This run uses the IHP SG13G2 PDK with a modified .lib file. The gates' delay, capacitance and power values were changed, so the results differ from those of the original IHP SG13G2. The other PDK files (.lef, .gds, wire RC) are unchanged.

`src/rtl/i2n_frame_assembler_if.sv`:
```
// SPI-to-NITTA receive bundle: SPI subframe input plus assembled word output.
interface i2n_frame_assembler_if #(
  parameter int DATA_WIDTH      = 32,
  parameter int SPI_DATA_WIDTH  = 8,
  parameter int WORDS_PER_FRAME = 4
);
  localparam int IW = (WORDS_PER_FRAME > 1) ? $clog2(WORDS_PER_FRAME) : 1;

  logic                      spi_ready;
  logic [SPI_DATA_WIDTH-1:0] from_spi;
  logic                      spi_cs;
  logic                      word_valid;
  logic [DATA_WIDTH-1:0]     to_nitta;
  logic [IW-1:0]             word_index;
  logic                      frame_done;

  modport master (
    output spi_ready, from_spi, spi_cs,
    input  word_valid, to_nitta, word_index, frame_done
  );

  modport slave (
    input  spi_ready, from_spi, spi_cs,
    output word_valid, to_nitta, word_index, frame_done
  );
endinterface

```
`src/rtl/i2n_frame_assembler.sv`:
```
// SPI subframe to NITTA word/frame deserializer.
// Define I2N_FRAME_SYNC_EN to resynchronise on spi_cs deassertion.
module i2n_frame_assembler #(
  parameter int DATA_WIDTH      = 32,
  parameter int SPI_DATA_WIDTH  = 8,
  parameter int WORDS_PER_FRAME = 4,
  parameter bit MSB_FIRST       = 1'b1
) (
  input logic clk,
  input logic rst,
  i2n_frame_assembler_if.slave bus
);
  localparam int SUBFRAMES = DATA_WIDTH / SPI_DATA_WIDTH;
  localparam int SW = (SUBFRAMES > 1) ? $clog2(SUBFRAMES) : 1;
  localparam int IW = (WORDS_PER_FRAME > 1) ? $clog2(WORDS_PER_FRAME) : 1;
  localparam logic [SW-1:0] SUB_LAST  = SW'(SUBFRAMES - 1);
  localparam logic [IW-1:0] WORD_LAST = IW'(WORDS_PER_FRAME - 1);

  logic                  spi_ready_d;
  logic [DATA_WIDTH-1:0] acc;
  logic [DATA_WIDTH-1:0] acc_next;
  logic [SW-1:0]         sub_cnt;
  logic [IW-1:0]         word_cnt;
  logic                  accept;

  logic                  word_valid;
  logic [DATA_WIDTH-1:0] to_nitta;
  logic [IW-1:0]         word_index;
  logic                  frame_done;

  assign accept = bus.spi_ready & ~spi_ready_d;

  generate
    if (SUBFRAMES == 1) begin : g_single
      assign acc_next = bus.from_spi;
    end else if (MSB_FIRST) begin : g_msb
      assign acc_next = {acc[DATA_WIDTH-SPI_DATA_WIDTH-1:0], bus.from_spi};
    end else begin : g_lsb
      assign acc_next = {bus.from_spi, acc[DATA_WIDTH-1:SPI_DATA_WIDTH]};
    end
  endgenerate

`ifndef I2N_FRAME_SYNC_EN
  logic unused_cs;
  assign unused_cs = bus.spi_cs;
`endif

  always_ff @(posedge clk) begin
    if (rst) begin
      spi_ready_d <= 1'b0;
      acc         <= '0;
      sub_cnt     <= '0;
      word_cnt    <= '0;
      word_valid  <= 1'b0;
      frame_done  <= 1'b0;
      to_nitta    <= '0;
      word_index  <= '0;
    end else begin
      spi_ready_d <= bus.spi_ready;
      word_valid  <= 1'b0;
      frame_done  <= 1'b0;
`ifdef I2N_FRAME_SYNC_EN
      if (!bus.spi_cs) begin
        acc      <= '0;
        sub_cnt  <= '0;
        word_cnt <= '0;
      end else
`endif
      if (accept) begin
        acc <= acc_next;
        if (sub_cnt == SUB_LAST) begin
          to_nitta   <= acc_next;
          word_index <= word_cnt;
          word_valid <= 1'b1;
          frame_done <= (word_cnt == WORD_LAST);
          sub_cnt    <= '0;
          word_cnt   <= (word_cnt == WORD_LAST) ? '0 : word_cnt + 1'b1;
        end else begin
          sub_cnt <= sub_cnt + 1'b1;
        end
      end
    end
  end

  assign bus.word_valid = word_valid;
  assign bus.to_nitta   = to_nitta;
  assign bus.word_index = word_index;
  assign bus.frame_done = frame_done;
endmodule
```
`src/flat_wrapper.sv`:
```
// flat-port wrapper written by rule: the top's interface ports become plain ports
module i2n_frame_assembler_flat 
#(
  parameter int DATA_WIDTH      = 32,
  parameter int SPI_DATA_WIDTH  = 8,
  parameter int WORDS_PER_FRAME = 4,
  parameter bit MSB_FIRST       = 1'b1
)
  (clk, rst, bus_spi_ready, bus_from_spi, bus_spi_cs, bus_word_valid, bus_to_nitta, bus_word_index, bus_frame_done);
  i2n_frame_assembler_if #(.DATA_WIDTH(DATA_WIDTH), .SPI_DATA_WIDTH(SPI_DATA_WIDTH), .WORDS_PER_FRAME(WORDS_PER_FRAME)) bus_i ();
  input logic clk;
  input logic rst;
  input wire logic [$bits(bus_i.spi_ready)-1:0] bus_spi_ready;
  input wire logic [$bits(bus_i.from_spi)-1:0] bus_from_spi;
  input wire logic [$bits(bus_i.spi_cs)-1:0] bus_spi_cs;
  output wire logic [$bits(bus_i.word_valid)-1:0] bus_word_valid;
  output wire logic [$bits(bus_i.to_nitta)-1:0] bus_to_nitta;
  output wire logic [$bits(bus_i.word_index)-1:0] bus_word_index;
  output wire logic [$bits(bus_i.frame_done)-1:0] bus_frame_done;
  assign bus_i.spi_ready = bus_spi_ready;
  assign bus_i.from_spi = bus_from_spi;
  assign bus_i.spi_cs = bus_spi_cs;
  assign bus_word_valid = bus_i.word_valid;
  assign bus_to_nitta = bus_i.to_nitta;
  assign bus_word_index = bus_i.word_index;
  assign bus_frame_done = bus_i.frame_done;
  i2n_frame_assembler #(.DATA_WIDTH(DATA_WIDTH), .SPI_DATA_WIDTH(SPI_DATA_WIDTH), .WORDS_PER_FRAME(WORDS_PER_FRAME), .MSB_FIRST(MSB_FIRST)) u_core (.clk(clk), .rst(rst), .bus(bus_i));
endmodule
```
`config.mk`:
```
export PLATFORM = ihp-sg13g2
export DESIGN_NAME = i2n_frame_assembler_flat
export DESIGN_NICKNAME = d
export VERILOG_FILES = /design/src/rtl/i2n_frame_assembler_if.sv /design/src/rtl/i2n_frame_assembler.sv /design/src/flat_wrapper.sv
export SDC_FILE = /design/constraint.sdc
export NUM_CORES = 1
export LEC_CHECK = 0
export ABC_AREA = 0
export BUFFER_PORTS_ARGS = -buffer_cell sg13g2_buf_4
export CORE_MARGIN = 22
export CORE_UTILIZATION = 39
export DETAILED_ROUTE_END_ITERATION = 10
export LIB_FILES = /design/modified/sg13g2_stdcell_typ_1p20V_25C.lib
export MAX_ROUTING_LAYER = Metal4
export SLEW_MARGIN = 0
export SYNTH_ARGS = -nofsm -noshare
export SYNTH_HDL_FRONTEND = slang
export SYNTH_SLANG_ARGS = --single-unit
```
`constraint.sdc`:
```
create_clock -name clk -period 2 [get_ports clk]
set_input_delay 0.5 -clock clk [delete_from_list [all_inputs] [get_ports clk]]
set_output_delay 0.5 -clock clk [all_outputs]
set_load 0.05 [all_outputs]
```
`ihp-sg13g2_excerpts/config.mk`:
```
# From ihp-sg13g2/config.mk (excerpt)
# The design's config.mk overrides what is set with ?=.
export DONT_USE_CELLS += \
sg13g2_lgcp_1 \
sg13g2_sighold \
sg13g2_slgcp_1 \
sg13g2_dfrbp_2
export IO_PLACER_V ?= Metal2
export IO_PLACER_H ?= Metal3
export CORE_MARGIN ?= 17.5
export PLACE_DENSITY ?= 0.65
export MIN_ROUTING_LAYER    ?= Metal2
export MAX_ROUTING_LAYER    ?= Metal5
```
`ihp-sg13g2_excerpts/tech.lef`:
```
# From ihp-sg13g2/lef/sg13g2_tech.lef (excerpt)
LAYER Metal2
  TYPE ROUTING ;
  DIRECTION VERTICAL ;
  PITCH 0.48 ;
  WIDTH 0.20 ;
END Metal2
LAYER Metal3
  TYPE ROUTING ;
  DIRECTION HORIZONTAL ;
  PITCH 0.42 ;
  WIDTH 0.20 ;
END Metal3
LAYER Metal4
  TYPE ROUTING ;
  DIRECTION VERTICAL ;
  PITCH 0.48 ;
  WIDTH 0.20 ;
END Metal4
LAYER Metal5
  TYPE ROUTING ;
  DIRECTION HORIZONTAL ;
  PITCH 0.42 ;
  WIDTH 0.20 ;
END Metal5
# From ihp-sg13g2/lef/sg13g2_stdcell.lef (excerpt)
SITE CoreSite
  CLASS CORE ;
  SIZE 0.48 BY 3.78 ;
END CoreSite
```
`ihp-sg13g2_excerpts/setRC.tcl`:
```
# From ihp-sg13g2/setRC.tcl (excerpt)
# kohm/um and pF/um, for estimates until the routed wires are extracted.
set_layer_rc -layer Metal2 -resistance 2.53519E-03 -capacitance 1.69121E-04
set_layer_rc -layer Metal3 -resistance 1.54329E-03 -capacitance 1.82832E-04
set_layer_rc -layer Metal4 -resistance 6.31424E-04 -capacitance 1.66454E-04
set_layer_rc -layer Metal5 -resistance 6.84051E-04 -capacitance 8.57431E-05
set_wire_rc -signal -resistance 2.07259E-03 -capacitance 1.73072E-04
set_wire_rc -clock -resistance 2.48603E-03 -capacitance 1.44812E-04
```
`ihp-sg13g2_excerpts/modified/cells.lib`:
```
/* Modified .lib (not the original IHP SG13G2 values) */
/* An excerpt, not the whole library; the values are the modified ones that the flow read. Cells:
   for some kinds of gate, the type with the most total area after synthesis of the first run. Some
   cells of the worst setup path after synthesis of the first run are included. Delay tables are
   given for some arcs of that path, cut to the rows and columns near its slews and loads. Of an
   arc's conditions, only those that set its delay on the path are kept. Further tables are
   examples, with their first few index points only. Other cells, attributes and tables are omitted.
   */
/* /design/modified/sg13g2_stdcell_typ_1p20V_25C.lib (modified) */
library (sg13g2_stdcell_typ_1p20V_25C) {
  delay_model : table_lookup;
  capacitive_load_unit (1,pf);
  leakage_power_unit : "1pW";
  time_unit : "1ns";
  voltage_unit : "1V";
  nom_voltage : 1.2;
  power_lut_template (POWER_7x7ds1) {
    variable_1 : input_transition_time;
    variable_2 : total_output_net_capacitance;
  }
  lu_table_template (TIMING_DELAY_7x7ds1) {
    variable_1 : input_net_transition;
    variable_2 : total_output_net_capacitance;
  }
  power_lut_template (passive_POWER_7x1ds1) {
    variable_1 : input_transition_time;
  }
  cell (sg13g2_a21o_1) {
    area : 12.7008;
    cell_leakage_power : 109.224;
    pin (X) {
      direction : "output";
      function : "((A1*A2)+B1)";
      max_capacitance : 0.3;
      timing () {
        related_pin : "A2";
        timing_sense : positive_unate;
        timing_type : combinational;
        when : "!B1";
        cell_fall (TIMING_DELAY_7x7ds1) {
          index_1 ("0.0186, 0.0966, 0.174");
          index_2 ("0.001, 0.0234");
          values ( \
            "0.154852, 0.254151", \
            "0.202978, 0.303291", \
            "0.236472, 0.338903" \
          );
        }
      }
      internal_power () {
        related_pin : "B1";
        rise_power (POWER_7x7ds1) {
          index_1 ("0.0186, 0.0966, 0.174");
          index_2 ("0.001, 0.0234, 0.039");
          values ( \
            "0.0100102, 0.0106767, 0.010679", \
            "0.00943992, 0.0100056, 0.0102203", \
            "0.00945126, 0.00982797, 0.00985283" \
          );
        }
      }
    }
    pin (A1) {
      direction : "input";
      capacitance : 0.00195666;
      rise_capacitance : 0.00195119;
      fall_capacitance : 0.00196214;
    }
    pin (A2) {
      direction : "input";
      capacitance : 0.00202128;
      rise_capacitance : 0.002053;
      fall_capacitance : 0.00198956;
    }
    pin (B1) {
      direction : "input";
      capacitance : 0.00189477;
      rise_capacitance : 0.00194109;
      fall_capacitance : 0.00184846;
    }
  }
  cell (sg13g2_a21oi_2) {
    area : 14.5152;
    pin (Y) {
      direction : "output";
      function : "!((A1*A2)+B1)";
      max_capacitance : 0.6;
      timing () {
        related_pin : "A1";
        timing_sense : negative_unate;
        timing_type : combinational;
        cell_fall (TIMING_DELAY_7x7ds1) {
          index_1 ("0.0186, 0.0966, 0.174");
          index_2 ("0.001, 0.0468");
          values ( \
            "0.0555855, 0.205789", \
            "0.0981348, 0.270516", \
            "0.124225, 0.327233" \
          );
        }
      }
    }
    pin (A1) {
      direction : "input";
      capacitance : 0.00418539;
      rise_capacitance : 0.00414584;
      fall_capacitance : 0.00422493;
    }
    pin (A2) {
      direction : "input";
      capacitance : 0.0043778;
      rise_capacitance : 0.00444338;
      fall_capacitance : 0.00431222;
    }
    pin (B1) {
      direction : "input";
      capacitance : 0.00406088;
      rise_capacitance : 0.00416279;
      fall_capacitance : 0.00395896;
    }
  }
  cell (sg13g2_and2_1) {
    area : 9.072;
    cell_leakage_power : 143.114;
    pin (X) {
      direction : "output";
      function : "(A*B)";
      max_capacitance : 0.3;
      timing () {
        related_pin : "A";
        timing_sense : positive_unate;
        timing_type : combinational;
        cell_rise (TIMING_DELAY_7x7ds1) {
          index_1 ("0.0186, 0.0966, 0.174");
          index_2 ("0.001, 0.0234");
          values ( \
            "0.0808829, 0.1648", \
            "0.120154, 0.205259", \
            "0.145925, 0.232038" \
          );
        }
      }
    }
    pin (A) {
      direction : "input";
      capacitance : 0.0020849;
      rise_capacitance : 0.00208638;
      fall_capacitance : 0.00208341;
    }
    pin (B) {
      direction : "input";
      capacitance : 0.00207962;
      rise_capacitance : 0.00212339;
      fall_capacitance : 0.00203585;
    }
  }
  cell (sg13g2_buf_1) {
    area : 7.2576;
    cell_leakage_power : 105.904;
    pin (X) {
      direction : "output";
      function : "A";
      max_capacitance : 0.3;
    }
    pin (A) {
      direction : "input";
      capacitance : 0.00212759;
      rise_capacitance : 0.00215517;
      fall_capacitance : 0.00210001;
    }
  }
  cell (sg13g2_buf_8) {
    area : 23.5872;
    pin (X) {
      direction : "output";
      function : "A";
      max_capacitance : 2.4;
      timing () {
        related_pin : "A";
        timing_sense : positive_unate;
        timing_type : combinational;
        cell_rise (TIMING_DELAY_7x7ds1) {
          index_1 ("0.0186, 0.0966, 0.174");
          index_2 ("0.001, 0.1872, 0.312");
          values ( \
            "0.0977732, 0.225244, 0.302011", \
            "0.163937, 0.293466, 0.369973", \
            "0.206983, 0.339948, 0.41629" \
          );
        }
        cell_fall (TIMING_DELAY_7x7ds1) {
          index_1 ("0.0966, 0.174");
          index_2 ("0.001, 0.1872");
          values ( \
            "0.175346, 0.292164", \
            "0.21864, 0.339245" \
          );
        }
      }
    }
    pin (A) {
      direction : "input";
      capacitance : 0.00805183;
      rise_capacitance : 0.00818632;
      fall_capacitance : 0.00791736;
    }
  }
  cell (sg13g2_dfrbpq_1) {
    area : 48.9888;
    cell_leakage_power : 352.256;
    pin (Q) {
      direction : "output";
      function : "IQ";
      max_capacitance : 0.3;
      timing () {
        related_pin : "CLK";
        timing_sense : non_unate;
        timing_type : rising_edge;
        cell_rise (TIMING_DELAY_7x7ds1) {
          index_1 ("0.0186, 0.0966, 0.174");
          index_2 ("0.001, 0.0234, 0.039");
          values ( \
            "0.287614, 0.407663, 0.487364", \
            "0.356745, 0.477852, 0.557767", \
            "0.403976, 0.52486, 0.604755" \
          );
        }
      }
    }
    pin (CLK) {
      direction : "input";
      capacitance : 0.00246502;
      rise_capacitance : 0.00264272;
      fall_capacitance : 0.00225769;
      internal_power () {
        rise_power (passive_POWER_7x1ds1) {
          index_1 ("0.0186, 0.0966");
          values ( \
            "0.0106049, 0.0102341" \
          );
        }
      }
    }
    pin (D) {
      direction : "input";
      capacitance : 0.00126346;
      rise_capacitance : 0.00125448;
      fall_capacitance : 0.00127245;
    }
    pin (RESET_B) {
      direction : "input";
      capacitance : 0.00452713;
      rise_capacitance : 0.00453597;
      fall_capacitance : 0.00451976;
    }
    ff (IQ,IQN) {
      clear : "RESET_B'";
      clocked_on : "CLK";
      next_state : "D";
    }
  }
  cell (sg13g2_inv_1) {
    area : 5.4432;
    cell_leakage_power : 49.1425;
    pin (Y) {
      direction : "output";
      function : "!(A)";
      max_capacitance : 0.3;
      timing () {
        related_pin : "A";
        timing_sense : negative_unate;
        timing_type : combinational;
        cell_rise (TIMING_DELAY_7x7ds1) {
          index_1 ("0.0186, 0.0966, 0.174");
          index_2 ("0.001, 0.0234, 0.039");
          values ( \
            "0.0261172, 0.107819, 0.162734", \
            "0.0505884, 0.161771, 0.218874", \
            "0.0628133, 0.204508, 0.268271" \
          );
        }
      }
    }
    pin (A) {
      direction : "input";
      capacitance : 0.00295347;
      rise_capacitance : 0.00300678;
      fall_capacitance : 0.00290018;
    }
  }
  cell (sg13g2_mux2_1) {
    area : 18.144;
    cell_leakage_power : 204.461;
    pin (X) {
      direction : "output";
      function : "(!S*A0)+(S*A1)";
      max_capacitance : 0.3;
      timing () {
        related_pin : "A0";
        timing_sense : positive_unate;
        timing_type : combinational;
        cell_rise (TIMING_DELAY_7x7ds1) {
          index_1 ("0.0186, 0.0966");
          index_2 ("0.001, 0.0234, 0.039");
          values ( \
            "0.0762072, 0.144328, 0.187146", \
            "0.110464, 0.178905, 0.221816" \
          );
        }
      }
    }
    pin (A0) {
      direction : "input";
      capacitance : 0.00197419;
      rise_capacitance : 0.00200434;
      fall_capacitance : 0.00194404;
    }
    pin (A1) {
      direction : "input";
      capacitance : 0.00204807;
      rise_capacitance : 0.0020781;
      fall_capacitance : 0.00201805;
    }
    pin (S) {
      direction : "input";
      capacitance : 0.00358572;
      rise_capacitance : 0.00361858;
      fall_capacitance : 0.00355286;
    }
  }
  cell (sg13g2_nand2_1) {
    area : 7.2576;
    cell_leakage_power : 64.184;
    pin (Y) {
      direction : "output";
      function : "!(A*B)";
      max_capacitance : 0.3;
      timing () {
        related_pin : "A";
        timing_sense : negative_unate;
        timing_type : combinational;
        cell_rise (TIMING_DELAY_7x7ds1) {
          index_1 ("0.0186, 0.0966, 0.174");
          index_2 ("0.001, 0.0234");
          values ( \
            "0.0324867, 0.12421", \
            "0.062499, 0.185204", \
            "0.0774764, 0.23353" \
          );
        }
      }
    }
    pin (A) {
      direction : "input";
      capacitance : 0.0023376;
      rise_capacitance : 0.00237139;
      fall_capacitance : 0.00230382;
    }
    pin (B) {
      direction : "input";
      capacitance : 0.00241228;
      rise_capacitance : 0.00250778;
      fall_capacitance : 0.00231676;
    }
  }
  cell (sg13g2_nor2b_2) {
    area : 12.7008;
    pin (Y) {
      direction : "output";
      function : "!(A+!B_N)";
      max_capacitance : 0.6;
      timing () {
        related_pin : "B_N";
        timing_sense : positive_unate;
        timing_type : combinational;
        cell_rise (TIMING_DELAY_7x7ds1) {
          index_1 ("0.0186, 0.0966");
          index_2 ("0.001, 0.0468");
          values ( \
            "0.128048, 0.348791", \
            "0.190032, 0.410967" \
          );
        }
      }
    }
    pin (A) {
      direction : "input";
      capacitance : 0.00504777;
      rise_capacitance : 0.0051869;
      fall_capacitance : 0.00490864;
    }
    pin (B_N) {
      direction : "input";
      capacitance : 0.00238562;
      rise_capacitance : 0.00242527;
      fall_capacitance : 0.00234597;
    }
  }
  cell (sg13g2_nor4_1) {
    area : 10.8864;
    cell_leakage_power : 58.8595;
    pin (Y) {
      direction : "output";
      function : "!(A+B+C+D)";
      max_capacitance : 0.3;
      internal_power () {
        related_pin : "D";
        rise_power (POWER_7x7ds1) {
          index_1 ("0.0186, 0.0966, 0.174");
          index_2 ("0.001, 0.0234");
          values ( \
            "0.0058456, 0.00634342", \
            "0.00557146, 0.00596832", \
            "0.00573509, 0.00585691" \
          );
        }
      }
    }
    pin (A) {
      direction : "input";
      capacitance : 0.00265821;
      rise_capacitance : 0.00262764;
      fall_capacitance : 0.00268877;
    }
    pin (B) {
      direction : "input";
      capacitance : 0.00267267;
      rise_capacitance : 0.00266454;
      fall_capacitance : 0.00268079;
    }
    pin (C) {
      direction : "input";
      capacitance : 0.00264537;
      rise_capacitance : 0.00265769;
      fall_capacitance : 0.00263305;
    }
    pin (D) {
      direction : "input";
      capacitance : 0.00252101;
      rise_capacitance : 0.00260277;
      fall_capacitance : 0.00243925;
    }
  }
  cell (sg13g2_o21ai_1) {
    area : 9.072;
    cell_leakage_power : 70.9184;
    pin (Y) {
      direction : "output";
      function : "!((A1+A2)*B1)";
      max_capacitance : 0.3;
      timing () {
        related_pin : "A1";
        timing_sense : negative_unate;
        timing_type : combinational;
        cell_rise (TIMING_DELAY_7x7ds1) {
          index_1 ("0.0186, 0.0966, 0.174");
          index_2 ("0.001, 0.0234, 0.039");
          values ( \
            "0.107615, 0.360039, 0.532884", \
            "0.153511, 0.412212, 0.585512", \
            "0.183353, 0.456862, 0.630796" \
          );
        }
      }
    }
    pin (A1) {
      direction : "input";
      capacitance : 0.00300068;
      rise_capacitance : 0.00308312;
      fall_capacitance : 0.00291824;
    }
    pin (A2) {
      direction : "input";
      capacitance : 0.00297313;
      rise_capacitance : 0.00313951;
      fall_capacitance : 0.00280676;
    }
    pin (B1) {
      direction : "input";
      capacitance : 0.00285657;
      rise_capacitance : 0.00293666;
      fall_capacitance : 0.00277648;
    }
  }
  cell (sg13g2_tiehi) {
    area : 7.2576;
    cell_leakage_power : 49.9368;
    pin (L_HI) {
      direction : "output";
      function : "1";
    }
  }
  cell (sg13g2_xnor2_1) {
    area : 14.5152;
    cell_leakage_power : 107.122;
    pin (Y) {
      direction : "output";
      function : "!(A^B)";
      max_capacitance : 0.3;
      timing () {
        related_pin : "A";
        timing_sense : non_unate;
        timing_type : combinational;
        cell_rise (TIMING_DELAY_7x7ds1) {
          index_1 ("0.0186, 0.0966, 0.174");
          index_2 ("0.001, 0.0234, 0.039");
          values ( \
            "0.0870338, 0.298264, 0.442155", \
            "0.1311, 0.349733, 0.494206", \
            "0.158476, 0.394187, 0.539909" \
          );
        }
      }
    }
    pin (A) {
      direction : "input";
      capacitance : 0.00460987;
      rise_capacitance : 0.00463708;
      fall_capacitance : 0.00458265;
    }
    pin (B) {
      direction : "input";
      capacitance : 0.00417241;
      rise_capacitance : 0.00418988;
      fall_capacitance : 0.00415495;
    }
  }
}
```
(results with the modified .lib)
Use of the excerpt's cells after synthesis of the first run:

Cells by type
* dfrbpq_1: count 65, total area 3184.3 µm²
* a21o_1: count 34, total area 431.8 µm²
* nor4_1: count 34, total area 370.1 µm²
* nand2_1: count 48, total area 348.4 µm²
* inv_1: count 35, total area 190.5 µm²
* buf_1: count 13, total area 94.3 µm²
* buf_8: count 4, total area 94.3 µm²
* xnor2_1: count 2, total area 29.0 µm²
* and2_1: count 2, total area 18.1 µm²
* mux2_1: count 1, total area 18.1 µm²
* a21oi_2: count 1, total area 14.5 µm²
* nor2b_2: count 1, total area 12.7 µm²
* o21ai_1: count 1, total area 9.1 µm²
* tiehi: count 1, total area 7.3 µm²
* other types (9): count 42, total area 382.8 µm²
* total: count 284, total area 5205.5 µm²

Worst setup path after synthesis of the first run, arc by arc:

No wires, ideal clock.

* path type: input-to-reg
* arrival at the input port: 0.5000 ns

Arc by arc
* nor2b_2: pins B_N to Y, edges rise to rise, slew at the input 0.0000 ns, fanout 1, load 0.0082 pF, arc delay 0.1479 ns, output arrival 0.6479 ns
* buf_8: pins A to X, edges rise to rise, slew at the input 0.0975 ns, fanout 9, load 0.0252 pF, arc delay 0.1813 ns, output arrival 0.8292 ns
* a21oi_2: pins A1 to Y, edges rise to fall, slew at the input 0.0518 ns, fanout 7, load 0.0317 pF, arc delay 0.1807 ns, output arrival 1.0099 ns
* buf_8: pins A to X, edges fall to fall, slew at the input 0.1717 ns, fanout 10, load 0.0199 pF, arc delay 0.2296 ns, output arrival 1.2394 ns
* a21o_1: pins A2 to X, edges fall to fall, slew at the input 0.0512 ns, fanout 1, load 0.0013 pF, arc delay 0.1762 ns, output arrival 1.4156 ns

* data arrival time: 1.4156 ns
* required time: 1.7680 ns
* path slack: 0.3524 ns

(results with the modified .lib)
==> results of run 1 <==
state kept, by name (all words and copies together) (netlist names):
name	flops
u_core.bus.to_nitta	32
u_core.bus.word_index	2
u_core.sub_cnt	2
u_core.bus.frame_done	1
u_core.spi_ready_d	1
u_core.word_cnt	2
u_core.acc	24
u_core.bus.word_valid	1
power breakdown:
part           internal, mW  switching (mW)
Clock                  1.11           0.352
Combinational        0.0648          0.0740
Sequential             1.69         0.00817
Total                  2.86           0.435
metal layers:
layer   share of wire  wire length (um)  vias to the layer above
Metal5              0                 0                        -
Metal2           0.57              5386                      970
Metal3           0.42              3991                       10
Metal4         0.0052                49                        0
Metal1              -                 -                     1254
worst max-delay path: stages (launching register included):
cell and delay (ns):
dfrbpq_1 0.38, nand3b_1 0.27, buf_8 0.26, buf_2 0.21, nor4_1 0.29, a21o_1 0.22
through the flow:
step                      hold WS, ns  utilization  setup TNS [ns]  instance area, um^2
after floorplan                0.4615            -               0                 5670
after detailed placement       0.5040       0.4971        -0.03872                 6494
after global routing           0.1294       0.5375               0                 7022
after global placement         0.4936       0.4971               0                 6494
after CTS                      0.1484       0.5375               0                 7022
final                          0.1675       0.5375               0                 7022
final cells by class:
cell class,count,area [um^2],share of cell area
Clock buffer,32,528.0,0.07519
Tie cell,65,471.7,0.06718
Multi-Input combinational cell,159,1566,0.2230
Sequential cell,65,3184,0.4535
Inverter,35,190.5,0.02713
Timing Repair Buffer,91,1081,0.1540
cell families (layout without fill, tap and decap cells):
group	Yosys count	count (layout)	synth area share
AO/OA/AOI/OAI	61	61	0.1311
AND/OR/NAND/NOR	95	95	0.1607
flip-flops	65	65	0.6117
XOR/XNOR	2	2	0.005577
multiplexers	1	1	0.003486
buffers and inverters	59	158	0.08609
other	1	65	0.001394
path summary, 6_finish.rpt:
check                          start                      end  slack, ns  cells past startpoint
setup / recovery  u_core.spi_ready_d  u_core.bus.to_nitta[20]       0.14                      5
hold / removal       bus_from_spi[3]            u_core.acc[3]       0.17                      3
setup reg to reg  u_core.spi_ready_d  u_core.bus.to_nitta[20]       0.14                      5
hold reg to reg   u_core.word_cnt[1]    u_core.bus.frame_done       0.54                      1
placed cells by master (no fill, tap or decap):
| master | Yosys | final |
|---|---|---|
| a21o_1 | 34 | 34 |
| a21oi_1 | 25 | 25 |
| a21oi_2 | 1 | 1 |
| and2_1 | 2 | 2 |
| buf_1 | 13 | 37 |
| buf_2 | 6 | 18 |
| buf_4 | 1 | 47 |
| buf_8 | 4 | 21 |
| dfrbpq_1 | 65 | 65 |
| inv_1 | 35 | 35 |
| mux2_1 | 1 | 1 |
| nand2_1 | 48 | 48 |
| nand2b_1 | 1 | 1 |
| nand3_1 | 1 | 1 |
| nand3b_1 | 1 | 1 |
| nor2_1 | 4 | 4 |
| nor2b_1 | 1 | 1 |
| nor2b_2 | 1 | 1 |
| nor3_1 | 2 | 2 |
| nor4_1 | 34 | 34 |
| o21ai_1 | 1 | 1 |
| tiehi | 1 | 65 |
| xnor2_1 | 2 | 2 |
==> reports/metrics.csv, run 1 <==
metric,value,unit
"worst slack, placed",-0.01672,ns
post-route minimum period,1.856,ns
mapped cell area,5206,um^2
max-fanout violation count,1,
"Clk Latency, worst-skew pair",0.62,ns
post-CTS setup repair buffer count,0,
Slew HR,0.8721,
grt Metal3 use,0.07878,
CTS buffer count,17,
Pwr Total,3.299,mW
Critical Path Sink Type,flip-flop,
gr usage total,0.07410,
Total Die Area,25450,um^2
Yosys top cell by area,dfrbpq_1,
startpoint types,flip-flop,
Final WS setup,0.1441,ns
final clock skew,0.006166,ns
Metal2 Use GR,0.1421,
power per cell area,469.9,nW/um^2
via/cell ratio,4.998,
pin count of the biggest net entering global routing,17,
Synth cell types,23,
fin nets,446,
Longest Clk Path Bufs,2,
Sink Count,65,
RSZ-0062 raised after global routing,false,
arrival time at the worst endpoint,2.25,ns
antenna violations before repair,0,
Critical Path Fanout Max,8,
Antenna Cells,0,
post-route antenna net violation count,0,
Synth Instances,284,
Max VDD drop,5.574,mV
Slew @ Worst Pin,0.3206,ns
vias in the first global route,2411,
Rows,30,
Inst Count DP,415,
status,finished with violations,
Top Ports,48,
Post-synth top flop,dfrbpq_1,
1st-pass router iterations,4,
Placer Congestion,0.6160,
TAP cells,0,
P&R area growth vs syn,34.89,%
# DRC,0,
cts repair resizes,0,
Final Slew Violations,0,
"count leader, synth",dfrbpq_1,
Static Leak,356.4,nW
"Hold Vio Cnt, Final",0,
worst min-delay path class,in2reg,
Fillers,725,
Die Y,159.5,um
Initial Utilization,0.3985,
synth warn,1,
failing checks,fanout limit,
Crit Path Class,reg2reg,
Final Non-Filler Cells,447,
clock root buffer,buf_4,
Yosys top cell area share,0.6117,
grt ovf,0,
htree depth,4,
Clock transition at path regs,0.07,ns
sequential-to-total area share from yosys stat,0.6117,
detailed-placement wirelength estimate,7375,um
first-pass GRT wire length,15180,um
global routing's busiest layer,Metal2,
layout cell share with drive strength beyond 1,0.1969,
syn_area_per_cell,18.33,um^2
Final period util,0.9280,
dominant cells by area after synthesis,"dfrbpq_1, a21o_1, nor4_1, nand2_1, a21oi_1",
total number of vias,2234,
WP data required,2.40,ns
Setup-failing EPs final,0,
Core Area,13060,um^2
"Hold-fix buffers, CTS",0,
# port buffers,46,
Routed WL,9427,um
max-cap violation count,0,
Max Freq,538.8,MHz
Metal4 Resource Use GR,0,
Initial DRC Count,108,
CTS tree,done,
Synth top cells by count,"dfrbpq_1, nand2_1, inv_1",
WL/cell,21.09,um
register bit total from synthesis,65,
die width,159.5,um
Power figures use the tool's default switching activity.
==> inputs of run 2 (changes only) <==
--- a/config.mk
+++ b/config.mk
@@ -12,6 +12,7 @@
 export DETAILED_ROUTE_END_ITERATION = 10
 export LIB_FILES = /design/modified/sg13g2_stdcell_typ_1p20V_25C.lib
 export MAX_ROUTING_LAYER = Metal4
+export SETUP_SLACK_MARGIN = 0.5
 export SLEW_MARGIN = 0
 export SYNTH_ARGS = -nofsm -noshare
 export SYNTH_HDL_FRONTEND = slang
(results with the modified .lib)
==> run 2 against run 1 <==
Against the previous run: the flow still finishes with violations (fanout limit); critical endpoint is now u_core.bus.to_nitta[24]; worst hold slack improved by 0.014 ns; clock skew decreased by 0.0012 ns; non-clock buffer count increased by 30; count of clock-buffer cells in the layout unchanged; critical path depth unchanged; highest routed layer unchanged; global-route usage increased by 0.69 points; largest cell class unchanged.
==> reports/metrics.csv, run 2 (synthesis gave the netlist of run 1 again) <==
metric,value,unit,change
Slew HR,0.8545,,-0.01768
Comb pwr share,0.069,,+0.027
Initial Utilization,0.3985,,unchanged
TAP cells,0,,unchanged
"most common cell after layout, fill and taps aside",buf_8,,
startpoint types,flip-flop,,
gr usage total,0.08103,,+0.006922
CTS tree,done,,
total number of vias,2378,,+6.4%
top flop regs,"u_core.bus.to_nitta (32), u_core.acc (24)",,
power per cell area,404.0,nW/um^2,-14%
most frequent cells in the layout,"buf_8, tiehi, buf_1",,
setup TNS,0,ns,unchanged
Critical Path Sink Type,flip-flop,,
Final Slew Violations,0,,unchanged
post-route antenna net violation count,0,,unchanged
Net Sw Frac,0.1378,,+0.006004
layout cell share with drive strength beyond 1,0.4193,,+0.2224
1st-pass router iterations,4,,unchanged
status,finished with violations,,
P_sw,469.3,uW,+8.0%
Setup-failing EPs final,0,,unchanged
WP buf/inv,2,,unchanged
Critical Path Fanout Max,7,,-1
# port buffers,46,,unchanged
"Hold Vio Cnt, Final",0,,unchanged
P_int,2.937,mW,+2.5%
Rows,30,,unchanged
RSZ-0062 raised after global routing,true,,
worst min-delay path class,in2reg,,
grt ovf,0,,unchanged
arrival time at the worst endpoint,2.16,ns,-0.09 ns
antenna violations before repair,0,,unchanged
pin count of the biggest net entering global routing,17,,unchanged
Placer Congestion,0.6121,,-0.63%
clock root buffer,buf_4,,
Biggest register,u_core.bus.to_nitta,,
# DRC,0,,unchanged
first-pass GRT wire length,17070,um,+12%
crit-path max cell delay,0.35,ns,-0.03 ns
htree depth,4,,unchanged
Slew @ Worst Pin,0.3649,ns,+0.04433 ns
die width,159.5,um,unchanged
CTS buffer count,17,,unchanged
Max VDD drop,6.605,mV,+18%
"Hold-fix buffers, CTS",0,,unchanged
Max Freq,566.3,MHz,+5.1%
Longest Clk Path Bufs,2,,unchanged
WP data required,2.39,ns,about the same
Clock Power Share,0.430,,-0.012
"Clk Latency, worst-skew pair",0.61,ns,about the same
Antenna Cells,0,,unchanged
Clock transition at path regs,0.07,ns,about the same
P&R area growth vs syn,62.01,%,
"Max stage delay cell, worst path",dfrbpq_1,,
Die Y,159.5,um,unchanged
Static Leak,314.7,nW,-12%
R2R Setup Slk,0.23,ns,+0.09 ns
WL/cell,22.65,um,+7.4%
max-fanout violation count,1,,unchanged
detailed-placement wirelength estimate,7268,um,-1.4%
Pwr Total,3.407,mW,+3.3%
final clock skew,0.004937,ns,-0.001229 ns
post-route minimum period,1.766,ns,-0.09009 ns
vias in the first global route,2675,,+11%
Crit Path Class,reg2reg,,
via/cell ratio,4.985,,-0.25%
max FFs per register,32,,unchanged
crit-path leading delay family,simple AND/OR/NAND/NOR gates,,
Routed WL,10810,um,+15%
CP cell instances,nand3b_1 > buf_8 > buf_4 > nor4_2 > a21o_1,,
Total Die Area,25450,um^2,unchanged
Initial DRC Count,70,,-35%
register share of total power,0.501,,-0.015
Top Ports,48,,unchanged
failing checks,fanout limit,,
Core Area,13060,um^2,unchanged
fin nets,476,,+6.7%
Final period util,0.8829,,-0.04504
max-cap violation count,0,,unchanged
Sink Count,65,,unchanged
==> run 2: cell count changes in the layout (fill, tap and decap cells not counted), sizes merged <==
cell,previous run,this run
buf,123,153
==> run 2: final timing paths <==
check                     startpoint                      end  cells past startpoint
setup reg to reg  u_core.spi_ready_d  u_core.bus.to_nitta[24]                      5
hold / removal         bus_spi_ready       u_core.spi_ready_d                      2
hold reg to reg   u_core.word_cnt[1]    u_core.bus.frame_done                      1
setup / recovery  u_core.spi_ready_d  u_core.bus.to_nitta[24]                      5
==> run 2: power groups by stage <==
stage	clock network, mW	logic, mW	registers (mW)
final	1.46	0.236	1.71
after CTS	1.48	0.208	1.71
after global routing	1.54	0.253	1.71
after detailed placement	0	0.136	1.74
after floorplan	0	0.0834	1.74
after global placement	0	0.133	1.74
==> run 2: layout make-up <==
class	count	area (um^2)
sequential	65	3251
tie	65	471.7
multi-input combinational	159	1981
inverter	35	190.5
fill	620	4630
timing repair buffer	121	2010
clock buffer	32	528.0
==> run 2: layer usage <==
layer   GRT usage  wire [um]
Metal5          -          0
Metal2     0.1561       6578
Metal4          0         76
Metal3    0.08554       4151
==> run 2: repair_timing <==
item                       CTS  global route
resized for setup          149            26
setup endpoints to repair   82            99
pin swaps                   14             2
setup buffers               24             6
==> run 2: per-stage QoR <==
stage / hold WS, ns / util / worst slack [ns] / instances / instance area (um^2)
3_5_place_dp: 0.4993 / 0.4965 / -0.02319 / 415 / 6486
5_1_grt: 0.1448 / 0.6456 / 0.1230 / 477 / 8433
2_1_floorplan: 0.4615 / - / 0.3524 / 348 / 5670
4_1_cts: 0.1582 / 0.6281 / 0.2762 / 471 / 8205
6_report: 0.1818 / 0.6456 / 0.2342 / 477 / 8433
3_3_place_gp: 0.4903 / 0.4965 / -0.0005707 / 415 / 6486
==> inputs of run 3 (changes only) <==
--- a/config.mk
+++ b/config.mk
@@ -12,6 +12,7 @@
 export DETAILED_ROUTE_END_ITERATION = 10
 export LIB_FILES = /design/modified/sg13g2_stdcell_typ_1p20V_25C.lib
 export MAX_ROUTING_LAYER = Metal4
+export RECOVER_POWER = 25
 export SETUP_SLACK_MARGIN = 0.5
 export SLEW_MARGIN = 0
 export SYNTH_ARGS = -nofsm -noshare
(results with the modified .lib)
==> run 3 against run 2 <==
Against the previous run: the run still ends with fanout limit unresolved; flip-flop and latch count unchanged; sequential power barely moved; via count up 0.34%; utilization fell by 0.69 points; cell count stayed put; worst setup slack worse by 0.011 ns; combinational power fell by 6%; global-route usage is the same; clock power about the same; worst hold slack improved by 0.0024 ns; first-iteration DRC count grew 2.9%; largest power group unchanged.
==> reports/metrics.csv, run 3 (synthesis gave the netlist of run 1 again) <==
metric,value,unit,change
WP data required,2.36,ns,-0.03 ns
TAP cells,0,,unchanged
max-fanout violation count,1,,unchanged
htree depth,4,,unchanged
Static Leak,316.7,nW,+0.63%
R2R Setup Slk,0.22,ns,about the same
power per cell area,406.5,nW/um^2,+0.61%
max-cap violation count,0,,unchanged
vias in the first global route,2675,,unchanged
pin count of the biggest net entering global routing,17,,unchanged
Longest Clk Path Bufs,2,,unchanged
most frequent cells in the layout,"buf_8, tiehi, buf_1",,
Final WS setup,0.2234,ns,-0.01076 ns
Setup-failing EPs final,0,,unchanged
Max VDD drop,6.603,mV,about the same
Critical Path Sink Type,flip-flop,,
"Max stage delay cell, worst path",dfrbpq_1,,
Initial Utilization,0.3985,,unchanged
Initial DRC Count,72,,+2.9%
top flop regs,"u_core.bus.to_nitta (32), u_core.acc (24)",,
P&R area growth vs syn,60.26,%,
cell mode on critical path,buf_1,,
max FFs per register,32,,unchanged
Rows,30,,unchanged
Biggest register,u_core.bus.to_nitta,,
Total Die Area,25450,um^2,unchanged
CTS tree,done,,
Clock transition at path regs,0.07,ns,about the same
gr usage total,0.08103,,unchanged
crit-path max cell delay,0.35,ns,about the same
arrival time at the worst endpoint,2.13,ns,-0.03 ns
layout cell share with drive strength beyond 1,0.3983,,-0.02096
CTS buffer count,17,,unchanged
startpoint types,flip-flop,,
Top Ports,48,,unchanged
failing checks,fanout limit,,
R2R Path End,u_core.acc[13],,
Util after Layout,0.6386,,-0.006945
CP cell instances,buf_1 > nor2b_2 > buf_1 > buf_1 > nand2_1 > a21oi_2,,
WL/cell,22.60,um,-0.22%
Crit Reg-Reg Startpoint,u_core.spi_ready_d,,
post-route antenna net violation count,0,,unchanged
Pwr Total,3.391,mW,-0.47%
Antenna Cells,0,,unchanged
Sink Count,65,,unchanged
first-pass GRT wire length,17070,um,unchanged
detailed-placement wirelength estimate,7268,um,unchanged
"most common cell after layout, fill and taps aside",buf_8,,
Final Slew Violations,0,,unchanged
1st-pass router iterations,4,,unchanged
Final period util,0.8883,,+0.005380
Cells on Worst Hold Path,2,,unchanged
Placer Congestion,0.6121,,unchanged
total number of vias,2386,,+0.34%
hold path endpoint,u_core.spi_ready_d,,
die width,159.5,um,unchanged
fin nets,476,,unchanged
Slew HR,0.8545,,about the same
Die Y,159.5,um,unchanged
Routed WL,10780,um,-0.22%
Max Freq,562.9,MHz,-0.61%
# DRC,0,,unchanged
clock root buffer,buf_4,,
hold path start,bus_spi_ready,,
# port buffers,46,,unchanged
"Hold Vio Cnt, Final",0,,unchanged
Critical Path Fanout Max,7,,unchanged
worst r2r path cells,6,,+1
Crit Path Class,reg2reg,,
post-route minimum period,1.777,ns,+0.01076 ns
RSZ-0062 raised after global routing,true,,
worst min-delay path class,in2reg,,
Core Area,13060,um^2,unchanged
antenna violations before repair,0,,unchanged
Slew @ Worst Pin,0.3649,ns,+0.00001550 ns
via/cell ratio,5.002,,+0.34%
final clock skew,0.005946,ns,+0.001009 ns
"worst slack, placed",-0.02319,ns,unchanged
grt ovf,0,,unchanged
status,finished with violations,,
"Clk Latency, worst-skew pair",0.61,ns,about the same
==> run 3: cell count changes in the layout (fill, tap and decap cells not counted) <==
cell / change
nand2_1: +3
buf_8: -4
a21oi_2: -1
a21oi_1: +1
buf_2: -1
nand2_2: -3
buf_4: -1
buf_1: +6
==> run 3: how the worst max path moves through the flow <==
| stage | startpoint | to | slack (ns) | cells after the start |
|---|---|---|---|---|
| after floorplan | bus_spi_ready | u_core.bus.to_nitta[0] | 0.35 | 5 |
| after global placement | bus_spi_ready | u_core.bus.to_nitta[24] | -0.0006 | 6 |
| after detailed placement | bus_spi_ready | u_core.bus.to_nitta[28] | -0.02 | 6 |
| after CTS | u_core.bus.to_nitta[12] | bus_to_nitta[12] | 0.28 | 1 |
| after global routing | u_core.spi_ready_d | u_core.word_cnt[1] | 0.12 | 5 |
| final | u_core.spi_ready_d | u_core.acc[13] | 0.22 | 6 |
==> run 3: cell type report <==
| class | count | area, um^2 |
|---|---|---|
| repair buffers | 121 | 1936 |
| clock buffers | 32 | 528.0 |
| flip-flops and latches | 65 | 3251 |
| inverters | 35 | 190.5 |
| fillers | 629 | 4721 |
| multi-input cells | 159 | 1965 |
| tie cells | 65 | 471.7 |
==> run 3: report_power, final <==
| group | internal (mW) | switching [mW] | total [mW] |
|---|---|---|---|
| clock | 1.10 | 0.359 | 1.46 |
| combinational | 0.123 | 0.0990 | 0.222 |
| sequential | 1.70 | 0.00860 | 1.71 |
==> run 3: timing repair <==
action | 4_1_cts | 5_1_grt
resized for setup | 149 | 26
pin swaps | 14 | 2
endpoints found under the setup margin | 82 | 99
setup buffers | 24 | 6
hold buffers | 0 | 0
==> run 3: worst max-delay path: cells and delay by family, from the launching register on <==
| family | cells | cell delay, ns |
|---|---|---|
| buf+inv | 3 | 0.75 |
| flops | 1 | 0.35 |
| simple gates | 2 | 0.29 |
| compound gates | 1 | 0.14 |
==> run 3: metrics by stage <==
step | TNS [ns] | cell area [um^2] | std cells | hold WS [ns]
3_3_place_gp | -0.0005707 | 6486 | 415 | 0.4903
2_1_floorplan | 0 | 5670 | 348 | 0.4615
5_1_grt | 0 | 8343 | 477 | 0.1448
3_5_place_dp | -0.04482 | 6486 | 415 | 0.4993
4_1_cts | 0 | 8205 | 471 | 0.1582
6_report | 0 | 8343 | 477 | 0.1843
==> run 3: layer usage <==
layer,part of all wire,wire (um),track usage
Metal5,0,0,-
Metal4,0.017,181,0
Metal3,0.39,4156,0.08554
Metal2,0.60,6443,0.1561
